This run uses the ASAP7 PDK with modified .lib files. The gates' delay, capacitance and power values were changed, so the results differ from those of the original ASAP7. The other PDK files (.lef, .gds, wire RC) are unchanged.

$ cat config.mk
export PLATFORM = asap7
export DESIGN_NAME = apb_master_bridge
export DESIGN_NICKNAME = d
export VERILOG_FILES = /design/src/rtl/apb_pkg.sv /design/src/rtl/apb_wait_timer.sv /design/src/rtl/apb_master_bridge.sv
export SDC_FILE = /design/constraint.sdc
export NUM_CORES = 1
export LEC_CHECK = 0
export ABC_AREA = 1
export CAP_MARGIN = 20
export CORE_UTILIZATION = 64
export CORNER = TC
export CTS_CLUSTER_SIZE = 30
export DETAILED_ROUTE_END_ITERATION = 7
export DONT_BUFFER_PORTS = 1
export PLACE_DENSITY = 0.89
export SYNTH_ARGS = -nofsm -noshare
export SYNTH_HDL_FRONTEND = slang
export SYNTH_SLANG_ARGS = --single-unit
export TC_NLDM_LIB_FILES = /design/modified/asap7sc7p5t_AO_RVT_TT_nldm_211120.lib /design/modified/asap7sc7p5t_INVBUF_RVT_TT_nldm_220122.lib /design/modified/asap7sc7p5t_OA_RVT_TT_nldm_211120.lib /design/modified/asap7sc7p5t_SIMPLE_RVT_TT_nldm_211120.lib /design/modified/asap7sc7p5t_SEQ_RVT_TT_nldm_220123.lib
$ cat constraint.sdc
# times in ps, capacitances in fF
create_clock -name PCLK -period 570 [get_ports PCLK]
set_clock_uncertainty 10 [all_clocks]
set_input_delay 28.5 -clock PCLK [delete_from_list [all_inputs] [get_ports PCLK]]
set_output_delay 28.5 -clock PCLK [all_outputs]
set_load 10 [all_outputs]
$ cat src/rtl/apb_pkg.sv
// Shared types and default widths for the APB master bridge.
package apb_pkg;

  localparam int APB_ADDR_W = 32;
  localparam int APB_DATA_W = 32;

  typedef enum logic [1:0] {
    IDLE   = 2'd0,
    SETUP  = 2'd1,
    ACCESS = 2'd2
  } apb_state_e;

  typedef struct packed {
    logic [APB_DATA_W-1:0] rdata;
    logic                  err;
    logic                  timeout;
  } apb_rsp_t;

endpackage

$ cat src/rtl/apb_wait_timer.sv
// Counts PREADY-low ACCESS cycles; pulses expire on the cycle that reaches the limit.
module apb_wait_timer #(
  parameter int TIMEOUT_CYC = 256,
  parameter int CNT_W       = 9
) (
  input  logic PCLK,
  input  logic PRESET,
  input  logic i_clear,
  input  logic i_cnt_en,
  output logic o_expire
);

  localparam logic [CNT_W-1:0] LIMIT = CNT_W'((TIMEOUT_CYC == 0) ? 0 : TIMEOUT_CYC - 1);

  logic [CNT_W-1:0] r_cnt;

  always_ff @(posedge PCLK or posedge PRESET) begin
    if (PRESET)        r_cnt <= '0;
    else if (i_clear)  r_cnt <= '0;
    else if (i_cnt_en) r_cnt <= r_cnt + 1'b1;
  end

  // A zero limit disables the abort entirely.
  assign o_expire = (TIMEOUT_CYC != 0) && i_cnt_en && (r_cnt == LIMIT);

endmodule

$ cat src/rtl/apb_master_bridge.sv
// Single-outstanding valid/ready to APB initiator with wait-state timeout.
module apb_master_bridge
  import apb_pkg::*;
#(
  parameter int ADDR_W      = APB_ADDR_W,
  parameter int DATA_W      = APB_DATA_W,
  parameter int TIMEOUT_CYC = 256,
  parameter int CNT_W       = 9
) (
  input  logic              PCLK,
  input  logic              PRESET,
  input  logic              cmd_valid,
  output logic              cmd_ready,
  input  logic              cmd_write,
  input  logic [ADDR_W-1:0] cmd_addr,
  input  logic [DATA_W-1:0] cmd_wdata,
  output logic              rsp_valid,
  output logic [DATA_W-1:0] rsp_rdata,
  output logic              rsp_err,
  output logic              rsp_timeout,
  output logic              PSEL,
  output logic              PENABLE,
  output logic              PWRITE,
  output logic [ADDR_W-1:0] PADDR,
  output logic [DATA_W-1:0] PWDATA,
  input  logic [DATA_W-1:0] PRDATA,
  input  logic              PREADY,
  input  logic              PSLVERR
);

  apb_state_e        r_state, w_state_nxt;
  logic              r_psel, r_penable, r_pwrite, r_rsp_valid;
  logic [ADDR_W-1:0] r_paddr;
  logic [DATA_W-1:0] r_pwdata;
  apb_rsp_t          r_rsp, w_rsp_nxt;
  logic              w_accept, w_done, w_wait, w_expire, w_rsp_fire;
  logic              w_psel_nxt, w_penable_nxt;

  assign w_accept = (r_state == IDLE) && cmd_valid;
  assign w_done   = (r_state == ACCESS) && PREADY;
  assign w_wait   = (r_state == ACCESS) && !PREADY;

  apb_wait_timer #(.TIMEOUT_CYC(TIMEOUT_CYC), .CNT_W(CNT_W)) u_timer (
    .PCLK     (PCLK),
    .PRESET   (PRESET),
    .i_clear  (w_accept),
    .i_cnt_en (w_wait),
    .o_expire (w_expire)
  );

  always_ff @(posedge PCLK or posedge PRESET) begin
    if (PRESET) r_state <= IDLE;
    else        r_state <= w_state_nxt;
  end

  always_comb begin
    w_state_nxt = r_state;
    case (r_state)
      IDLE:    if (cmd_valid) w_state_nxt = SETUP;
      SETUP:   w_state_nxt = ACCESS;
      ACCESS:  if (PREADY || w_expire) w_state_nxt = IDLE;
      default: w_state_nxt = IDLE;
    endcase
  end

  // PREADY wins over a coincident timeout because expire requires PREADY low.
  always_comb begin
    w_psel_nxt        = (w_state_nxt != IDLE);
    w_penable_nxt     = (w_state_nxt == ACCESS);
    w_rsp_fire        = w_done || w_expire;
    w_rsp_nxt.rdata   = (w_done && !r_pwrite) ? APB_DATA_W'(PRDATA) : '0;
    w_rsp_nxt.err     = w_done ? PSLVERR : 1'b1;
    w_rsp_nxt.timeout = !w_done;
  end

  always_ff @(posedge PCLK or posedge PRESET) begin
    if (PRESET) begin
      r_psel      <= 1'b0;
      r_penable   <= 1'b0;
      r_pwrite    <= 1'b0;
      r_paddr     <= '0;
      r_pwdata    <= '0;
      r_rsp_valid <= 1'b0;
      r_rsp       <= '0;
    end else begin
      r_psel      <= w_psel_nxt;
      r_penable   <= w_penable_nxt;
      r_rsp_valid <= w_rsp_fire;
      if (w_rsp_fire) r_rsp <= w_rsp_nxt;
      if (w_accept) begin
        r_pwrite <= cmd_write;
        r_paddr  <= cmd_addr;
        r_pwdata <= cmd_wdata;
      end
    end
  end

  assign cmd_ready   = (r_state == IDLE);
  assign PSEL        = r_psel;
  assign PENABLE     = r_penable;
  assign PWRITE      = r_pwrite;
  assign PADDR       = r_paddr;
  assign PWDATA      = r_pwdata;
  assign rsp_valid   = r_rsp_valid;
  assign rsp_rdata   = DATA_W'(r_rsp.rdata);
  assign rsp_err     = r_rsp.err;
  assign rsp_timeout = r_rsp.timeout;

endmodule

$ cat asap7_excerpts/config.mk
# From asap7/config.mk (excerpt)
# A value set with ?= is a default, which the design's own settings replace.
export DONT_USE_CELLS          = *x1p*_ASAP7* *xp*_ASAP7*
export DONT_USE_CELLS          += SDF* ICG*
export IO_PLACER_H             ?= M4
export IO_PLACER_V             ?= M5
export PLACE_DENSITY ?= 0.60
export MIN_ROUTING_LAYER       ?= M2
export MIN_CLK_ROUTING_LAYER   ?= M4
export MAX_ROUTING_LAYER       ?= M7
$ cat asap7_excerpts/tech.lef
# From asap7/lef/asap7_tech_1x_201209.lef (excerpt)
LAYER M1
  TYPE ROUTING ;
  DIRECTION VERTICAL ;
  PITCH 0.036 ;
  WIDTH 0.018 ;
END M1
LAYER M2
  TYPE ROUTING ;
  DIRECTION HORIZONTAL ;
  WIDTH 0.018 ;
  PITCH 0.045 0.036 ;
END M2
LAYER M3
  TYPE ROUTING ;
  DIRECTION VERTICAL ;
  PITCH 0.036 ;
  WIDTH 0.018 ;
END M3
LAYER M4
  TYPE ROUTING ;
  DIRECTION HORIZONTAL ;
  PITCH 0.048 ;
  WIDTH 0.024 ;
END M4
LAYER M5
  TYPE ROUTING ;
  DIRECTION VERTICAL ;
  PITCH 0.048 ;
  WIDTH 0.024 ;
END M5
LAYER M6
  TYPE ROUTING ;
  DIRECTION HORIZONTAL ;
  PITCH 0.064 ;
  WIDTH 0.032 ;
END M6
LAYER M7
  TYPE ROUTING ;
  DIRECTION VERTICAL ;
  PITCH 0.064 ;
  WIDTH 0.032 ;
  TYPE ROUTING ;
  DIRECTION VERTICAL ;
END M7
# From asap7/lef/asap7sc7p5t_28_R_1x_220121a.lef (excerpt)
SITE asap7sc7p5t
  CLASS CORE ;
  SIZE 0.054 BY 0.270 ;
END asap7sc7p5t
$ cat asap7_excerpts/setRC.tcl
# From asap7/setRC.tcl (excerpt)
# Resistance in kohm and capacitance in fF, per um of wire. Final timing uses extracted values instead.
set_layer_rc -layer M2 -resistance 4.62311E-02 -capacitance 1.84542E-01
set_layer_rc -layer M3 -resistance 3.63251E-02 -capacitance 1.53955E-01
set_layer_rc -layer M4 -resistance 2.03083E-02 -capacitance 1.89434E-01
set_layer_rc -layer M5 -resistance 1.93005E-02 -capacitance 1.71593E-01
set_layer_rc -layer M6 -resistance 1.18619E-02 -capacitance 1.76146E-01
set_layer_rc -layer M7 -resistance 1.25311E-02 -capacitance 1.47030E-01
set_wire_rc -signal -resistance 3.23151E-02 -capacitance 1.73323E-01
set_wire_rc -clock -resistance 5.13971E-02 -capacitance 1.44549E-01
$ cat asap7_excerpts/modified/cells.lib
/* modified .lib: these are not the original PDK's values */
/* An excerpt, not the whole library; the values are the modified ones that the flow read. Cells:
   for some kinds of gate, the type with the most total area after synthesis of the first run. It
   also covers part of the worst setup path after layout of the first run. Some of that path's arcs
   have their delay table, with only the index points near the path's slews and loads. Where several
   tables fit an arc's edges, the slowest sets its delay; tables that set no delay on this path are
   left out. Further tables are examples, with their first few index points only. All files have the
   units and conditions of the first. Other cells, attributes and tables are omitted. */
/* /design/modified/asap7sc7p5t_AO_RVT_TT_nldm_211120.lib (modified) */
library (asap7sc7p5t_AO_RVT_TT_nldm_211120) {
  delay_model : table_lookup;
  capacitive_load_unit (1,ff);
  leakage_power_unit : "1pW";
  time_unit : "1ps";
  voltage_unit : "1V";
  nom_voltage : 0.7;
  lu_table_template (delay_template_7x7_x1) {
    variable_1 : input_net_transition;
    variable_2 : total_output_net_capacitance;
  }
  power_lut_template (power_template_7x7_x1) {
    variable_1 : input_transition_time;
    variable_2 : total_output_net_capacitance;
  }
  cell (AO21x1_ASAP7_75t_R) {
    area : 0.08748;
    leakage_power () {
      value : 121.333;
    }
    pin (Y) {
      direction : output;
      function : "(A1 * A2) + (B)";
      timing () {
        related_pin : "B";
        timing_sense : positive_unate;
        timing_type : combinational;
        when : "(!A1 * A2)";
        cell_rise (delay_template_7x7_x1) {
          index_1 ("5, 10");
          index_2 ("0.72, 1.44");
          values ( \
            "14.8515, 18.183", \
            "16.7558, 20.0937" \
          );
        }
      }
      internal_power () {
        related_pin : "B";
        when : "(!A1 * !A2)";
        rise_power (power_template_7x7_x1) {
          index_1 ("5, 10, 20");
          index_2 ("0.72, 1.44, 2.88");
          values ( \
            "0.118254, 0.122997, 0.126881", \
            "0.113387, 0.117862, 0.121888", \
            "0.108618, 0.11239, 0.11747" \
          );
        }
      }
    }
    pin (A1) {
      direction : input;
      capacitance : 0.839598;
      rise_capacitance : 0.839598;
      fall_capacitance : 0.826693;
    }
    pin (A2) {
      direction : input;
      capacitance : 0.86073;
      rise_capacitance : 0.86073;
      fall_capacitance : 0.860111;
    }
    pin (B) {
      direction : input;
      capacitance : 0.861813;
      rise_capacitance : 0.85241;
      fall_capacitance : 0.861813;
    }
  }
}
/* /design/modified/asap7sc7p5t_INVBUF_RVT_TT_nldm_220122.lib (modified) */
library (asap7sc7p5t_INVBUF_RVT_TT_nldm_211120) {
  lu_table_template (delay_template_7x7_x1) {
    variable_1 : input_net_transition;
    variable_2 : total_output_net_capacitance;
  }
  cell (BUFx2_ASAP7_75t_R) {
    area : 0.0729;
    leakage_power () {
      value : 155.526;
    }
    pin (Y) {
      direction : output;
      function : "A";
      timing () {
        related_pin : "A";
        timing_sense : positive_unate;
        timing_type : combinational;
        cell_rise (delay_template_7x7_x1) {
          index_1 ("5, 10, 20, 40");
          index_2 ("1.44, 2.88, 5.76");
          values ( \
            "14.0541, 16.8057, 21.764", \
            "15.5293, 18.2231, 23.2723", \
            "18.2103, 20.9223, 25.8588", \
            "22.6559, 25.4528, 30.4408" \
          );
        }
      }
    }
    pin (A) {
      direction : input;
      capacitance : 0.571679;
      rise_capacitance : 0.571679;
      fall_capacitance : 0.571626;
    }
  }
  cell (BUFx3_ASAP7_75t_R) {
    area : 0.08748;
    pin (Y) {
      direction : output;
      function : "A";
      timing () {
        related_pin : "A";
        timing_sense : positive_unate;
        timing_type : combinational;
        cell_rise (delay_template_7x7_x1) {
          index_1 ("10, 20");
          index_2 ("46.08, 92.16");
          values ( \
            "63.5559, 113.539", \
            "66.15, 116.128" \
          );
        }
      }
    }
    pin (A) {
      direction : input;
      capacitance : 0.673661;
      rise_capacitance : 0.673661;
      fall_capacitance : 0.673636;
    }
  }
  cell (INVx1_ASAP7_75t_R) {
    area : 0.04374;
    leakage_power () {
      value : 63.4369;
    }
    pin (Y) {
      direction : output;
      function : "!A";
      timing () {
        related_pin : "A";
        timing_sense : negative_unate;
        timing_type : combinational;
        cell_rise (delay_template_7x7_x1) {
          index_1 ("5, 10");
          index_2 ("0.72, 1.44");
          values ( \
            "5.31851, 7.57776", \
            "6.69851, 8.94424" \
          );
        }
      }
    }
    pin (A) {
      direction : input;
      capacitance : 0.8617;
      rise_capacitance : 0.8617;
      fall_capacitance : 0.861309;
    }
  }
}
/* /design/modified/asap7sc7p5t_OA_RVT_TT_nldm_211120.lib (modified) */
library (asap7sc7p5t_OA_RVT_TT_nldm_211120) {
  lu_table_template (delay_template_7x7_x1) {
    variable_1 : input_net_transition;
    variable_2 : total_output_net_capacitance;
  }
  cell (OAI21x1_ASAP7_75t_R) {
    area : 0.11664;
    leakage_power () {
      value : 121.874;
    }
    pin (Y) {
      direction : output;
      function : "(!A1 * !A2) + (!B)";
      timing () {
        related_pin : "A1";
        timing_sense : negative_unate;
        timing_type : combinational;
        cell_rise (delay_template_7x7_x1) {
          index_1 ("5, 10");
          index_2 ("0.72, 1.44, 2.88");
          values ( \
            "8.98849, 11.4678, 16.3884", \
            "10.3083, 12.8125, 17.7641" \
          );
        }
      }
    }
    pin (A1) {
      direction : input;
      capacitance : 1.44612;
      rise_capacitance : 1.44612;
      fall_capacitance : 1.42617;
    }
    pin (A2) {
      direction : input;
      capacitance : 1.23825;
      rise_capacitance : 1.23825;
      fall_capacitance : 1.23815;
    }
    pin (B) {
      direction : input;
      capacitance : 1.6259;
      rise_capacitance : 1.62312;
      fall_capacitance : 1.6259;
    }
  }
}
/* /design/modified/asap7sc7p5t_SIMPLE_RVT_TT_nldm_211120.lib (modified) */
library (asap7sc7p5t_SIMPLE_RVT_TT_nldm_211120) {
  lu_table_template (delay_template_7x7_x1) {
    variable_1 : input_net_transition;
    variable_2 : total_output_net_capacitance;
  }
  power_lut_template (power_template_7x7_x1) {
    variable_1 : input_transition_time;
    variable_2 : total_output_net_capacitance;
  }
  cell (AND2x2_ASAP7_75t_R) {
    area : 0.08748;
    pin (Y) {
      direction : output;
      function : "(A * B)";
      timing () {
        related_pin : "A";
        timing_sense : positive_unate;
        timing_type : combinational;
        cell_rise (delay_template_7x7_x1) {
          index_1 ("40, 80, 160");
          index_2 ("2.88, 5.76");
          values ( \
            "25.1493, 30.3882", \
            "29.7932, 35.0738", \
            "35.922, 41.3042" \
          );
        }
      }
    }
    pin (A) {
      direction : input;
      capacitance : 0.502659;
      rise_capacitance : 0.502659;
      fall_capacitance : 0.488907;
    }
    pin (B) {
      direction : input;
      capacitance : 0.547375;
      rise_capacitance : 0.547066;
      fall_capacitance : 0.547375;
    }
  }
  cell (AND3x1_ASAP7_75t_R) {
    area : 0.08748;
    leakage_power () {
      value : 125.95;
    }
    pin (Y) {
      direction : output;
      function : "(A * B * C)";
      timing () {
        related_pin : "A";
        timing_sense : positive_unate;
        timing_type : combinational;
        cell_rise (delay_template_7x7_x1) {
          index_1 ("160, 320");
          index_2 ("0.72, 1.44");
          values ( \
            "38.399, 41.6598", \
            "48.8389, 52.4251" \
          );
        }
      }
      internal_power () {
        related_pin : "C";
        rise_power (power_template_7x7_x1) {
          index_1 ("5, 10");
          index_2 ("0.72, 1.44");
          values ( \
            "0.0759583, 0.0792718", \
            "0.0734605, 0.0766221" \
          );
        }
      }
    }
    pin (A) {
      direction : input;
      capacitance : 0.613345;
      rise_capacitance : 0.612666;
      fall_capacitance : 0.613345;
    }
    pin (B) {
      direction : input;
      capacitance : 0.575136;
      rise_capacitance : 0.575136;
      fall_capacitance : 0.562745;
    }
    pin (C) {
      direction : input;
      capacitance : 0.574382;
      rise_capacitance : 0.574382;
      fall_capacitance : 0.560848;
    }
  }
  cell (NAND2x1_ASAP7_75t_R) {
    area : 0.08748;
    leakage_power () {
      value : 81.1996;
    }
    pin (Y) {
      direction : output;
      function : "(!A) + (!B)";
      timing () {
        related_pin : "A";
        timing_sense : negative_unate;
        timing_type : combinational;
        cell_rise (delay_template_7x7_x1) {
          index_1 ("5, 10, 20");
          index_2 ("0.72, 1.44");
          values ( \
            "6.84889, 8.80526", \
            "7.98105, 10.0016", \
            "10.3955, 12.378" \
          );
        }
      }
    }
    pin (A) {
      direction : input;
      capacitance : 1.37635;
      rise_capacitance : 1.37635;
      fall_capacitance : 1.32602;
    }
    pin (B) {
      direction : input;
      capacitance : 1.37656;
      rise_capacitance : 1.37449;
      fall_capacitance : 1.37656;
    }
  }
  cell (NOR2x1_ASAP7_75t_R) {
    area : 0.08748;
    leakage_power () {
      value : 64.009;
    }
    pin (Y) {
      direction : output;
      function : "(!A * !B)";
      timing () {
        related_pin : "A";
        timing_sense : negative_unate;
        timing_type : combinational;
        cell_rise (delay_template_7x7_x1) {
          index_1 ("5, 10");
          index_2 ("0.72, 1.44");
          values ( \
            "11.8701, 15.4584", \
            "13.7931, 17.4097" \
          );
        }
      }
    }
    pin (A) {
      direction : input;
      capacitance : 1.0314;
      rise_capacitance : 0.992655;
      fall_capacitance : 1.0314;
    }
    pin (B) {
      direction : input;
      capacitance : 1.0477;
      rise_capacitance : 1.0477;
      fall_capacitance : 1.04515;
    }
  }
  cell (OR4x1_ASAP7_75t_R) {
    area : 0.10206;
    leakage_power () {
      value : 120.805;
    }
    pin (Y) {
      direction : output;
      function : "(A) + (B) + (C) + (D)";
      timing () {
        related_pin : "A";
        timing_sense : positive_unate;
        timing_type : combinational;
        cell_rise (delay_template_7x7_x1) {
          index_1 ("5, 10, 20");
          index_2 ("0.72, 1.44");
          values ( \
            "13.0916, 16.0653", \
            "14.7357, 17.6953", \
            "17.5631, 20.5245" \
          );
        }
      }
    }
    pin (A) {
      direction : input;
      capacitance : 0.685601;
      rise_capacitance : 0.685601;
      fall_capacitance : 0.681373;
    }
    pin (B) {
      direction : input;
      capacitance : 0.634633;
      rise_capacitance : 0.622235;
      fall_capacitance : 0.634633;
    }
    pin (C) {
      direction : input;
      capacitance : 0.629944;
      rise_capacitance : 0.617583;
      fall_capacitance : 0.629944;
    }
    pin (D) {
      direction : input;
      capacitance : 0.652317;
      rise_capacitance : 0.638011;
      fall_capacitance : 0.652317;
    }
  }
  cell (TIEHIx1_ASAP7_75t_R) {
    area : 0.04374;
    leakage_power () {
      value : 1.09604;
    }
    pin (H) {
      direction : output;
      function : "1";
    }
  }
}
/* /design/modified/asap7sc7p5t_SEQ_RVT_TT_nldm_220123.lib (modified) */
library (asap7sc7p5t_SEQ_RVT_TT_nldm_220123) {
  lu_table_template (delay_template_7x7) {
    variable_1 : input_net_transition;
    variable_2 : total_output_net_capacitance;
  }
  power_lut_template (passive_power_template_7x1) {
    variable_1 : input_transition_time;
  }
  cell (DFFASRHQNx1_ASAP7_75t_R) {
    area : 0.37908;
    leakage_power () {
      value : 219.302;
    }
    pin (QN) {
      direction : output;
      function : "IQN";
      timing () {
        related_pin : "CLK";
        timing_sense : non_unate;
        timing_type : rising_edge;
        cell_rise (delay_template_7x7) {
          index_1 ("20, 40");
          index_2 ("2.88, 5.76");
          values ( \
            "63.7854, 76.6193", \
            "68.8579, 81.6953" \
          );
        }
      }
    }
    pin (CLK) {
      direction : input;
      capacitance : 0.578624;
      rise_capacitance : 0.578624;
      fall_capacitance : 0.57637;
      internal_power () {
        when : "(!D * !RESETN * !SETN * !QN)";
        rise_power (passive_power_template_7x1) {
          index_1 ("5, 10");
          values ( \
            "0.178899, 0.176952" \
          );
        }
      }
    }
    pin (D) {
      direction : input;
      capacitance : 0.702099;
      rise_capacitance : 0.702099;
      fall_capacitance : 0.698444;
    }
    pin (RESETN) {
      direction : input;
      capacitance : 0.924737;
      rise_capacitance : 0.924737;
      fall_capacitance : 0.921655;
    }
    pin (SETN) {
      direction : input;
      capacitance : 1.34931;
      rise_capacitance : 1.34655;
      fall_capacitance : 1.34931;
    }
    ff (IQN,IQNN) {
      clear : "!SETN";
      clocked_on : "CLK";
      next_state : "!D";
      preset : "!RESETN";
    }
  }
}
Results with the modified .lib:
The excerpt's cells in the synthesized netlist of the first run
{"cell": "DFFASRHQNx1", "n": 112, "area_um2": 42.457}
{"cell": "AND3x1", "n": 68, "area_um2": 5.949}
{"cell": "AO21x1", "n": 67, "area_um2": 5.861}
{"cell": "INVx1", "n": 113, "area_um2": 4.943}
{"cell": "OAI21x1", "n": 35, "area_um2": 4.082}
{"cell": "NAND2x1", "n": 46, "area_um2": 4.024}
{"cell": "BUFx2", "n": 16, "area_um2": 1.166}
{"cell": "NOR2x1", "n": 7, "area_um2": 0.612}
{"cell": "AND2x2", "n": 5, "area_um2": 0.437}
{"cell": "BUFx3", "n": 3, "area_um2": 0.262}
{"cell": "OR4x1", "n": 1, "area_um2": 0.102}
{"cell": "TIEHIx1", "n": 1, "area_um2": 0.044}
{"cell": "types not in the excerpt (14)", "n": 33, "area_um2": 4.855}
{"cell": "total", "n": 507, "area_um2": 74.795}

Cell delays on the worst setup path of the routed design of the first run
With extracted wires. A load is pins plus wire; the timer also models wire resistance, so a delay can differ from the table's value at that load.
{"block": "layout_launch", "kind": "register to register", "launch_clk_at_ps": 56.2}
{"cell": "DFFASRHQNx1", "pins": "CLK -> QN", "edge_in_out": "rise -> rise", "wire_delay_in_ps": 0.0, "input_transition_ps": 27.7, "fanout": 4, "load_fF": 5.29, "arc_delay_ps": 76.2, "t_out_ps": 132.5}
{"cell": "AND2x2", "pins": "A -> Y", "edge_in_out": "rise -> rise", "wire_delay_in_ps": 0.4, "input_transition_ps": 55.8, "fanout": 2, "load_fF": 3.82, "arc_delay_ps": 28.6, "t_out_ps": 161.5}
{"cell": "BUFx3", "pins": "A -> Y", "edge_in_out": "rise -> rise", "wire_delay_in_ps": 0.2, "input_transition_ps": 19.0, "fanout": 66, "load_fF": 60.96, "arc_delay_ps": 68.2, "t_out_ps": 229.8}
{"cell": "AND3x1", "pins": "A -> Y", "edge_in_out": "rise -> rise", "wire_delay_in_ps": 27.9, "input_transition_ps": 185.6, "fanout": 1, "load_fF": 1.15, "arc_delay_ps": 42.0, "t_out_ps": 299.7}
{"cell": "BUFx2", "pins": "A -> Y", "edge_in_out": "rise -> rise", "wire_delay_in_ps": 0.2, "input_transition_ps": 16.2, "fanout": 1, "load_fF": 1.18, "arc_delay_ps": 16.7, "t_out_ps": 316.5}
{"cell": "AO21x1", "pins": "B -> Y", "edge_in_out": "rise -> rise", "wire_delay_in_ps": 0.2, "input_transition_ps": 7.9, "fanout": 1, "load_fF": 1.36, "arc_delay_ps": 18.9, "t_out_ps": 335.5}
{"cell": "BUFx2", "pins": "A -> Y", "edge_in_out": "rise -> rise", "wire_delay_in_ps": 0.2, "input_transition_ps": 19.2, "fanout": 1, "load_fF": 0.81, "arc_delay_ps": 16.8, "t_out_ps": 352.5}
{"block": "layout_path_end", "arrival_ps": 352.6, "required_ps": 601.6, "slack_ps": 249.0}

Results with the modified .lib:
==> metrics.md, run 1 <==
| Metric | Value |
|---|---|
| Critical Path Start Type | `flip-flop` |
| Final min period | `321 ps` |
| MaxCap Viol Count | `0` |
| Latest clock arrival within the worst-skew pair | `57 ps` |
| Slowest CP cell | `DFFASRHQNx1` |
| Routed vias | `6760` |
| DP HPWL | `1.11 mm` |
| Power Density | `12400 nW/um2` |
| GP Congestion | `0.562` |
| Fin nets | `1013` |
| Synth area leaders | `DFFASRHQNx1, AND3x1, AO21x1` |
| Req. time, crit path | `602 ps` |
| Commonest non-fill, non-tap cell in the layout | `BUFx2` |
| Number of synthesized register bits | `112` |
| Yosys warnings | `1` |
| Total GRT Usage | `12.9%` |
| Most frequent cells in the layout | `BUFx2, DFFASRHQNx1, TIEHIx1, INVx1, AND3x1` |
| Max frequency | `3.12 GHz` |
| Clock buffer count from CTS | `9` |
| Synth top area share | `56.8%` |
| Worst min-delay path class | `in2reg` |
| Pleak | `74.6 nW` |
| Remaining DRCs | `0` |
| Vias in the first global route | `5359` |
| Largest net degree at the start of global routing | `67` |
| Crit-path leading delay family | `buffers and inverters` |
| CTS tree | `built` |
| Initial Util | `66.1%` |
| Clock sink count | `112` |
| Synth unique cells | `26` |
| Sum Neg Setup Slack | `0 ps` |
| Wirelength per Cell | `2.36 um` |
| Crit path capture type | `flip-flop` |
| Relative slew slack | `41.2%` |
| FP Rows | `39` |
| Post-Synthesis Cells | `507` |
| First DRT Iteration DRCs | `206` |
| Total iterations of the first detailed-routing run | `4` |
| Mean Syn Cell Area | `0.148 um2` |
| First-pass GRT wire length | `2.71 mm` |
| Max Slew Vio Count | `0` |
| Core ar. | `113 um2` |
| Final instance area | `104 um2` |
| Via density | `6.80` |
| Crit path arrival time | `353 ps` |
| Total power | `1.29 mW` |
| Placed cell area | `80.1 um2` |
| Worst vdd ir | `0.00814 V` |
| Io pins | `205` |
| Unrepaired setup endpoints after global routing | `false` |
| Max incr delay on CP | `76 ps` |
| Period utilization | `56.3%` |
| Die height | `12.8 um` |
| GRT overflow | `0` |
| Reg clk slew, reported paths | `31 ps` |
| Root buf cell | `BUFx4` |
| WP buf/inv | `3` |
| CTS max path bufs | `2` |
| Finished Core Util | `91.9%` |
| Multi-input logic area | `24.0 um2` |
| Drt total wl | `2.35 mm` |
| Die W | `12.8 um` |
| Ratio of cells with drive above 1 in the final layout | `37.9%` |
| N_diodes | `0` |
| Postcts setup bufs | `0` |
| Worst Path Max Fanout | `66` |
| CTS H-tree depth | `3` |
| Sequential share of the synthesized area | `56.8%` |
| Fin Hold WS | `0.0914 ps` |
| Synth-to-Final Area Change | `39.0%` |
| Setup violators final | `0` |
| Synth Cell Area | `74.8 um2` |
| Die footprint | `164 um2` |
| Critical-path cell list | `AND2x2 > BUFx3 > AND3x1 > BUFx2 > AO21x1 > BUFx2` |
| Setup CP Type | `reg2reg` |
| Slew @ Worst Pin | `188 ps` |
| Flip-flop and latch area | `42.5 um2` |
| Outcome | `finished clean` |
| Filler cells | `327` |
| Port buffer count | `0` |
| Final ANT Viol Nets | `0` |
| Final Hold Fails | `0` |
| Leading area contributor after synthesis | `DFFASRHQNx1` |
| Critical Path Most Common Cell | `BUFx2` |
kinds of logic (layout without fill, tap and decap cells):
family,Yosys count,after routing,synth area share [%]
DFF,112,112,56.8
other,1,112,0.0585
and+or+nand+nor,141,141,17.9
buffers and inverters,145,443,11.1
AOI/OAI and AO/OA,108,108,14.2
synth_stat cells:
master and instances:
OR3x1 1, AND3x4 1, INVx3 1, AO21x1 67, OAI21x1 35, NOR2x1 7
AND2x2 5, NAND2x2 3, AND3x1 68, TIEHIx1 1, INVx1 113, NOR2x2 1
BUFx3 3, BUFx6f 3, BUFx2 16, OR4x1 1, BUFx4f 5, OA21x2 3
AND2x4 2, NAND3x2 1, DFFASRHQNx1 112, BUFx12f 3, INVx2 1, NAND3x1 5
NAND2x1 46, AOI21x1 3
worst paths after layout:
| check | startpoint | end | slack, ps | cells past startpoint |
|---|---|---|---|---|
| max | PENABLE | PWDATA[15] | 249 | 6 |
| min | PRDATA[2] | rsp_rdata[2] | 0.09 | 5 |
| max reg2reg | PENABLE | PWDATA[15] | 249 | 6 |
| min reg2reg | u_timer.r_cnt[3] | u_timer.r_cnt[3] | 49 | 1 |
| max in group asynchronous | PRESET | PADDR[10] | 459 | 5 |
| min in group asynchronous | PRESET | PADDR[3] | 9 | 5 |
flip-flops by register name, indices dropped and copies added (netlist names):
register	cells
PADDR	32
PENABLE	1
PSEL	1
PWDATA	32
PWRITE	1
r_state	1
rsp_err	1
rsp_rdata	32
rsp_timeout	1
rsp_valid	1
u_timer.r_cnt	9
what timing repair did:
item / CTS / global route
hold buffers: 140 / 166
resized for setup: 0 / 0
endpoints found under the setup margin: 0 / 0
hold endpoints to repair: 140 / 78
layer usage:
metal  wire [um]  global-route usage [%]
M6             2                       0
M7             0                       0
M3          1240                    27.4
M2           555                    24.6
M4           393                    6.66
M5           156                    4.89
cell type report:
cell class | count | area share (%)
repair buffers | 312 | 22.8
well taps | 78 | 2.19
flip-flops and latches | 112 | 40.8
tie cells | 112 | 4.71
multi-input cells | 249 | 23.1
clock inverters | 4 | 0.337
inverters | 115 | 4.91
clock buffers | 12 | 1.18
tightest hold or removal path, stage by stage:
cell	delay (ps)
BUFx2	13
NAND2x1	7
BUFx2	15
OAI21x1	7
BUFx2	15
stage by stage:
stage | instances | setup slack [ps]
floorplan | 618 | 242
global placement | 669 | 252
detailed placement | 672 | 289
CTS | 828 | 263
global route | 994 | 243
finish | 994 | 249
power by group:
group | internal [mW] | switching (mW) | total (mW)
Clock | 0.0293 | 0.0910 | 0.120
Combinational | 0.191 | 0.663 | 0.854
Sequential | 0.245 | 0.0749 | 0.320
Total | 0.465 | 0.829 | 1.29
Power figures use the tool's default switching activity.
==> run 2, diff against run 1 <==
--- a/config.mk
+++ b/config.mk
@@ -7,12 +7,12 @@
 export LEC_CHECK = 0
 export ABC_AREA = 1
 export CAP_MARGIN = 20
-export CORE_UTILIZATION = 64
+export CORE_UTILIZATION = 63
 export CORNER = TC
 export CTS_CLUSTER_SIZE = 30
 export DETAILED_ROUTE_END_ITERATION = 7
 export DONT_BUFFER_PORTS = 1
-export PLACE_DENSITY = 0.89
+export PLACE_DENSITY = 0.88
 export SYNTH_ARGS = -nofsm -noshare
 export SYNTH_HDL_FRONTEND = slang
 export SYNTH_SLANG_ARGS = --single-unit
==> constraint.sdc (replaced) <==
# times in ps, capacitances in fF
create_clock -name PCLK -period 300 [get_ports PCLK]
set_clock_uncertainty 10 [all_clocks]
set_input_delay 15 -clock PCLK [delete_from_list [all_inputs] [get_ports PCLK]]
set_output_delay 15 -clock PCLK [all_outputs]
set_load 10 [all_outputs]
Results with the modified .lib:
==> metrics.md, run 2 (synthesis gave the netlist of run 1 again) <==
| Metric | Value |
|---|---|
| Hold depth | `5` |
| Die footprint | `166 um2` |
| FP Rows | `40` |
| Clock sink count | `112` |
| Relative slew slack | `38.9%` |
| Port buffer count | `0` |
| Worst Path Max Fanout | `66` |
| Worst min-delay path class | `in2reg` |
| GRT overflow | `0` |
| Slew @ Worst Pin | `196 ps` |
| Core ar. | `117 um2` |
| CTS H-tree depth | `3` |
| CTS max path bufs | `2` |
| Post-CTS sizing | `0` |
| GP Congestion | `0.549` |
| Filler cells | `331` |
| Req. time, crit path | `330 ps` |
| Final min period | `295 ps` |
| CTS tree | `built` |
| Reg clk slew, reported paths | `27 ps` |
| R2r startpoint | `PENABLE` |
| Postcts setup bufs | `0` |
| Hold Path End | `rsp_rdata[24]` |
| Failing checks | `negative hold slack` |
| Unrepaired setup endpoints after global routing | `false` |
| Crit path arrival time | `325 ps` |
| Initial Util | `63.8%` |
| Final ANT Viol Nets | `0` |
| Total power | `2.48 mW` |
| Reg2Reg Depth | `6` |
| Root buf cell | `BUFx4` |
| Fin nets | `1020` |
| Total GRT Usage | `12.2%` |
| Worst R2R End | `PADDR[1]` |
| Io pins | `205` |
| First DRT Iteration DRCs | `203` |
| Die height | `12.9 um` |
| Via density | `6.65` |
| Sum Neg Setup Slack | `0 ps` |
| Commonest non-fill, non-tap cell in the layout | `BUFx2` |
| Latest clock arrival within the worst-skew pair | `55 ps` |
| Power Density | `23700 nW/um2` |
| Final instance area | `104 um2` |
| Outcome | `finished, violations left` |
| Clock buffer count from CTS | `9` |
| Min-delay src | `PRDATA[24]` |
| Period utilization | `98.4%` |
| Worst vdd ir | `0.0205 V` |
| Die W | `12.9 um` |
| Max incr delay on CP | `76 ps` |
| Critical Path Most Common Cell | `BUFx2` |
| Vias in the first global route | `5350` |
| Routed vias | `6672` |
| Remaining DRCs | `0` |
| Crit-path leading delay family | `flip-flops` |
| Largest net degree at the start of global routing | `67` |
| Ratio of cells with drive above 1 in the final layout | `38.4%` |
| Fin Hold WS | `-12.8 ps` |
| Crit path capture type | `flip-flop` |
| Drt total wl | `2.22 mm` |
| Total iterations of the first detailed-routing run | `4` |
| Critical-path cell list | `AND2x2 > BUFx6f > AND3x1 > BUFx2 > AO21x1 > BUFx2` |
| Max Slew Vio Count | `0` |
| Wirelength per Cell | `2.22 um` |
| Setup violators final | `0` |
| Finished Core Util | `89.1%` |
| R2r setup slk | `5 ps` |
| N_diodes | `0` |
| WP buf/inv | `3` |
| Final Hold Fails | `47` |
| Most frequent cells in the layout | `BUFx2, DFFASRHQNx1, TIEHIx1, INVx1, AND3x1` |
| Critical Path Start Type | `flip-flop` |
| Synth-to-Final Area Change | `39.6%` |
| Setup CP Type | `reg2reg` |
| Max frequency | `3.39 GHz` |
| MaxCap Viol Count | `0` |
| DP HPWL | `1.11 mm` |
| First-pass GRT wire length | `2.62 mm` |
| Placed cell area | `80.3 um2` |
| Pleak | `75.6 nW` |
| Slowest CP cell | `DFFASRHQNx1` |
## run 2: changes by cell type in the layout (fill, tap and decap cells not counted), sizes merged
cell	previous run	this run
BUF	324	333
INV	119	117
## run 2: repair_timing
| action | CTS | global route |
|---|---|---|
| hold buffers | 141 | 168 |
| endpoints found under the hold margin | 155 | 98 |
| setup endpoints to repair | 0 | 0 |
## run 2: routing by layer
layer / wire [um] / GRT usage [%]
M7: 0 / 0
M5: 136 / 4.65
M4: 386 / 5.60
M3: 1140 / 25.9
M6: 0 / 0
M2: 559 / 24.3
## run 2: report_power, final
part	leakage, nW	switching [mW]	internal, mW
Clock	2.15	0.163	0.0615
Sequential	14.1	0.141	0.465
Combinational	59.3	1.26	0.383
## run 2: how the worst max path moves through the flow
stage,start,end,slack (ps),depth (start not counted)
CTS,PENABLE,rsp_rdata[7],24,8
finish,PENABLE,PADDR[1],5,6
detailed placement,PENABLE,rsp_rdata[2],47,6
global route,PENABLE,rsp_rdata[31],12,8
floorplan,PENABLE,rsp_rdata[0],61,7
global placement,PENABLE,u_timer.r_cnt[6],52,6
## run 2: layout make-up
class | count | area [um2] | area share [%]
Clock buffer | 14 | 1.47 | 1.41
Inverter | 115 | 5.10 | 4.89
Timing Repair Buffer | 319 | 24.0 | 23.0
Clock inverter | 2 | 0.146 | 0.140
Multi-Input combinational cell | 249 | 24.0 | 23.0
Sequential cell | 112 | 42.5 | 40.7
Tie cell | 112 | 4.90 | 4.69
Tap cell | 80 | 2.33 | 2.23
## run 2: per-stage QoR
stage | std cells | hold slack, ps | worst slack (ps)
6_report | 1003 | -12.8 | 4.91
5_1_grt | 1003 | -15.0 | 11.5
4_1_cts | 835 | -37.1 | 23.6
3_5_place_dp | 678 | 9.75 | 46.7
3_3_place_gp | 678 | 9.45 | 52.2
2_1_floorplan | 618 | 8.88 | 61.4
## run 2: worst reg2reg max path, delay by kind of cell (launching register included)
| family | cells | stage delay (ps) |
|---|---|---|
| AOI/OAI and AO/OA | 1 | 20 |
| and+or+nand+nor | 2 | 113 |
| buffers and inverters | 3 | 62 |
| DFF | 1 | 76 |
==> run 3, diff against run 2 <==
--- a/config.mk
+++ b/config.mk
@@ -7,12 +7,12 @@
 export LEC_CHECK = 0
 export ABC_AREA = 1
 export CAP_MARGIN = 20
-export CORE_UTILIZATION = 63
+export CORE_UTILIZATION = 55
 export CORNER = TC
 export CTS_CLUSTER_SIZE = 30
 export DETAILED_ROUTE_END_ITERATION = 7
 export DONT_BUFFER_PORTS = 1
-export PLACE_DENSITY = 0.88
+export PLACE_DENSITY = 0.8
 export SYNTH_ARGS = -nofsm -noshare
 export SYNTH_HDL_FRONTEND = slang
 export SYNTH_SLANG_ARGS = --single-unit
Results with the modified .lib:
==> metrics.md, run 3 (synthesis gave the netlist of run 1 again) <==
| Metric | Value |
|---|---|
| Fin Hold WS | `-12.9 ps` |
| Largest net degree at the start of global routing | `67` |
| Die W | `13.7 um` |
| Total iterations of the first detailed-routing run | `4` |
| CTS tree | `built` |
| Wirelength per Cell | `2.05 um` |
| Remaining DRCs | `0` |
| Reg clk slew, reported paths | `27 ps` |
| Ratio of cells with drive above 1 in the final layout | `38.2%` |
| Reg2Reg Depth | `8` |
| Post-CTS sizing | `0` |
| Latest clock arrival within the worst-skew pair | `55 ps` |
| Port buffer count | `0` |
| Finished Core Util | `79.0%` |
| Most frequent cells in the layout | `BUFx2, DFFASRHQNx1, TIEHIx1, INVx1, AND3x1` |
| Routed vias | `6316` |
| N_diodes | `0` |
| Total power | `2.43 mW` |
| Die height | `13.7 um` |
| Unrepaired setup endpoints after global routing | `false` |
| DP HPWL | `1.14 mm` |
| Outcome | `finished, violations left` |
| Power Density | `23400 nW/um2` |
| Slew @ Worst Pin | `255 ps` |
| First DRT Iteration DRCs | `220` |
| Clock buffer count from CTS | `9` |
| Finished Layout Cells | `1004` |
| Max frequency | `3.52 GHz` |
| Via density | `6.29` |
| Crit path arrival time | `315 ps` |
| Pleak | `74.4 nW` |
| Final ANT Viol Nets | `0` |
| GP Congestion | `0.578` |
| Setup violators final | `0` |
| CTS H-tree depth | `3` |
| Root buf cell | `BUFx4` |
| Final Hold Fails | `31` |
| Synth-to-Final Area Change | `39.0%` |
| Worst min-delay path class | `in2reg` |
| First-pass GRT wire length | `2.59 mm` |
| CTS max path bufs | `2` |
| Fin nets | `1020` |
| Vias in the first global route | `5303` |
| Worst Path Max Fanout | `32` |
| Max Slew Vio Count | `0` |
| Die footprint | `187 um2` |
| Total GRT Usage | `11.1%` |
| Final min period | `284 ps` |
| Period utilization | `94.7%` |
| Failing checks | `negative hold slack` |
| Io pins | `205` |
| Worst vdd ir | `0.0109 V` |
| Crit path capture type | `flip-flop` |
| Drt total wl | `2.06 mm` |
| Initial Util | `56.8%` |
| Relative slew slack | `20.2%` |
| Req. time, crit path | `331 ps` |
| Commonest non-fill, non-tap cell in the layout | `BUFx2` |
| Critical Path Start Type | `flip-flop` |
| Hold depth | `5` |
| GRT overflow | `0` |
| Filler cells | `506` |
| Core ar. | `132 um2` |
| MaxCap Viol Count | `0` |
| DP Cell Count | `682` |
| Setup CP Type | `reg2reg` |
| Sum Neg Setup Slack | `0 ps` |
| FP Rows | `42` |
| Clock sink count | `112` |
## run 3: cell count changes in the layout (fill, tap and decap cells not counted), sizes merged
cell,change
BUF,-2
INV,-1
## run 3: timing repair
item | in CTS | in global routing
hold buffers | 140 | 169
setup buffers | 0 | 0
hold endpoints to repair | 224 | 103
## run 3: area by class of cell
type	count	area, um2	area share (%)
clock buffer	12	1.24	1.19
tap	84	2.45	2.36
inverter	115	5.10	4.91
clock inverter	1	0.0729	0.0701
tie	112	4.90	4.71
sequential	112	42.5	40.8
timing repair buffer	319	23.8	22.8
multi-input combinational	249	24.0	23.1
## run 3: path summary, 6_finish.rpt
path	slack [ps]	to	from
max in group asynchronous	163	PADDR[10]	PRESET
setup / recovery	16	rsp_rdata[8]	PENABLE
hold / removal	-13	rsp_rdata[15]	PRDATA[15]
hold reg to reg	49	u_timer.r_cnt[3]	u_timer.r_cnt[3]
min in group asynchronous	-0.1	rsp_rdata[1]	PRESET
setup reg to reg	16	rsp_rdata[8]	PENABLE
## run 3: metrics by stage
step / area [um2] / worst slack [ps]
final: 104 / 16.0
after global routing: 104 / 10.1
after CTS: 91.6 / 23.6
after detailed placement: 80.1 / 46.5
after global placement: 80.1 / 51.7
after floorplan: 79.7 / 61.4
## run 3: critical path: stages (launching register included)
cell and delay, ps:
DFFASRHQNx1 77, INVx3 27, AND2x4 27, AND3x1 24
BUFx6f 37, NAND2x1 13, BUFx2 19, OAI21x1 6
BUFx2 16
## run 3: layer usage
metal  up-vias  wire (um)  global-route usage (%)
M5           2        138                    4.46
M1        2271          -                       -
M4         137        292                    5.14
M7           -          0                       0
M2        3263        565                    22.0
M6           2          0                       0
M3         641       1070                    23.1
## run 3: power breakdown
group	switching, mW	internal, mW
registers	0.137	0.466
clock network	0.155	0.0522
logic	1.25	0.376
total	1.54	0.894
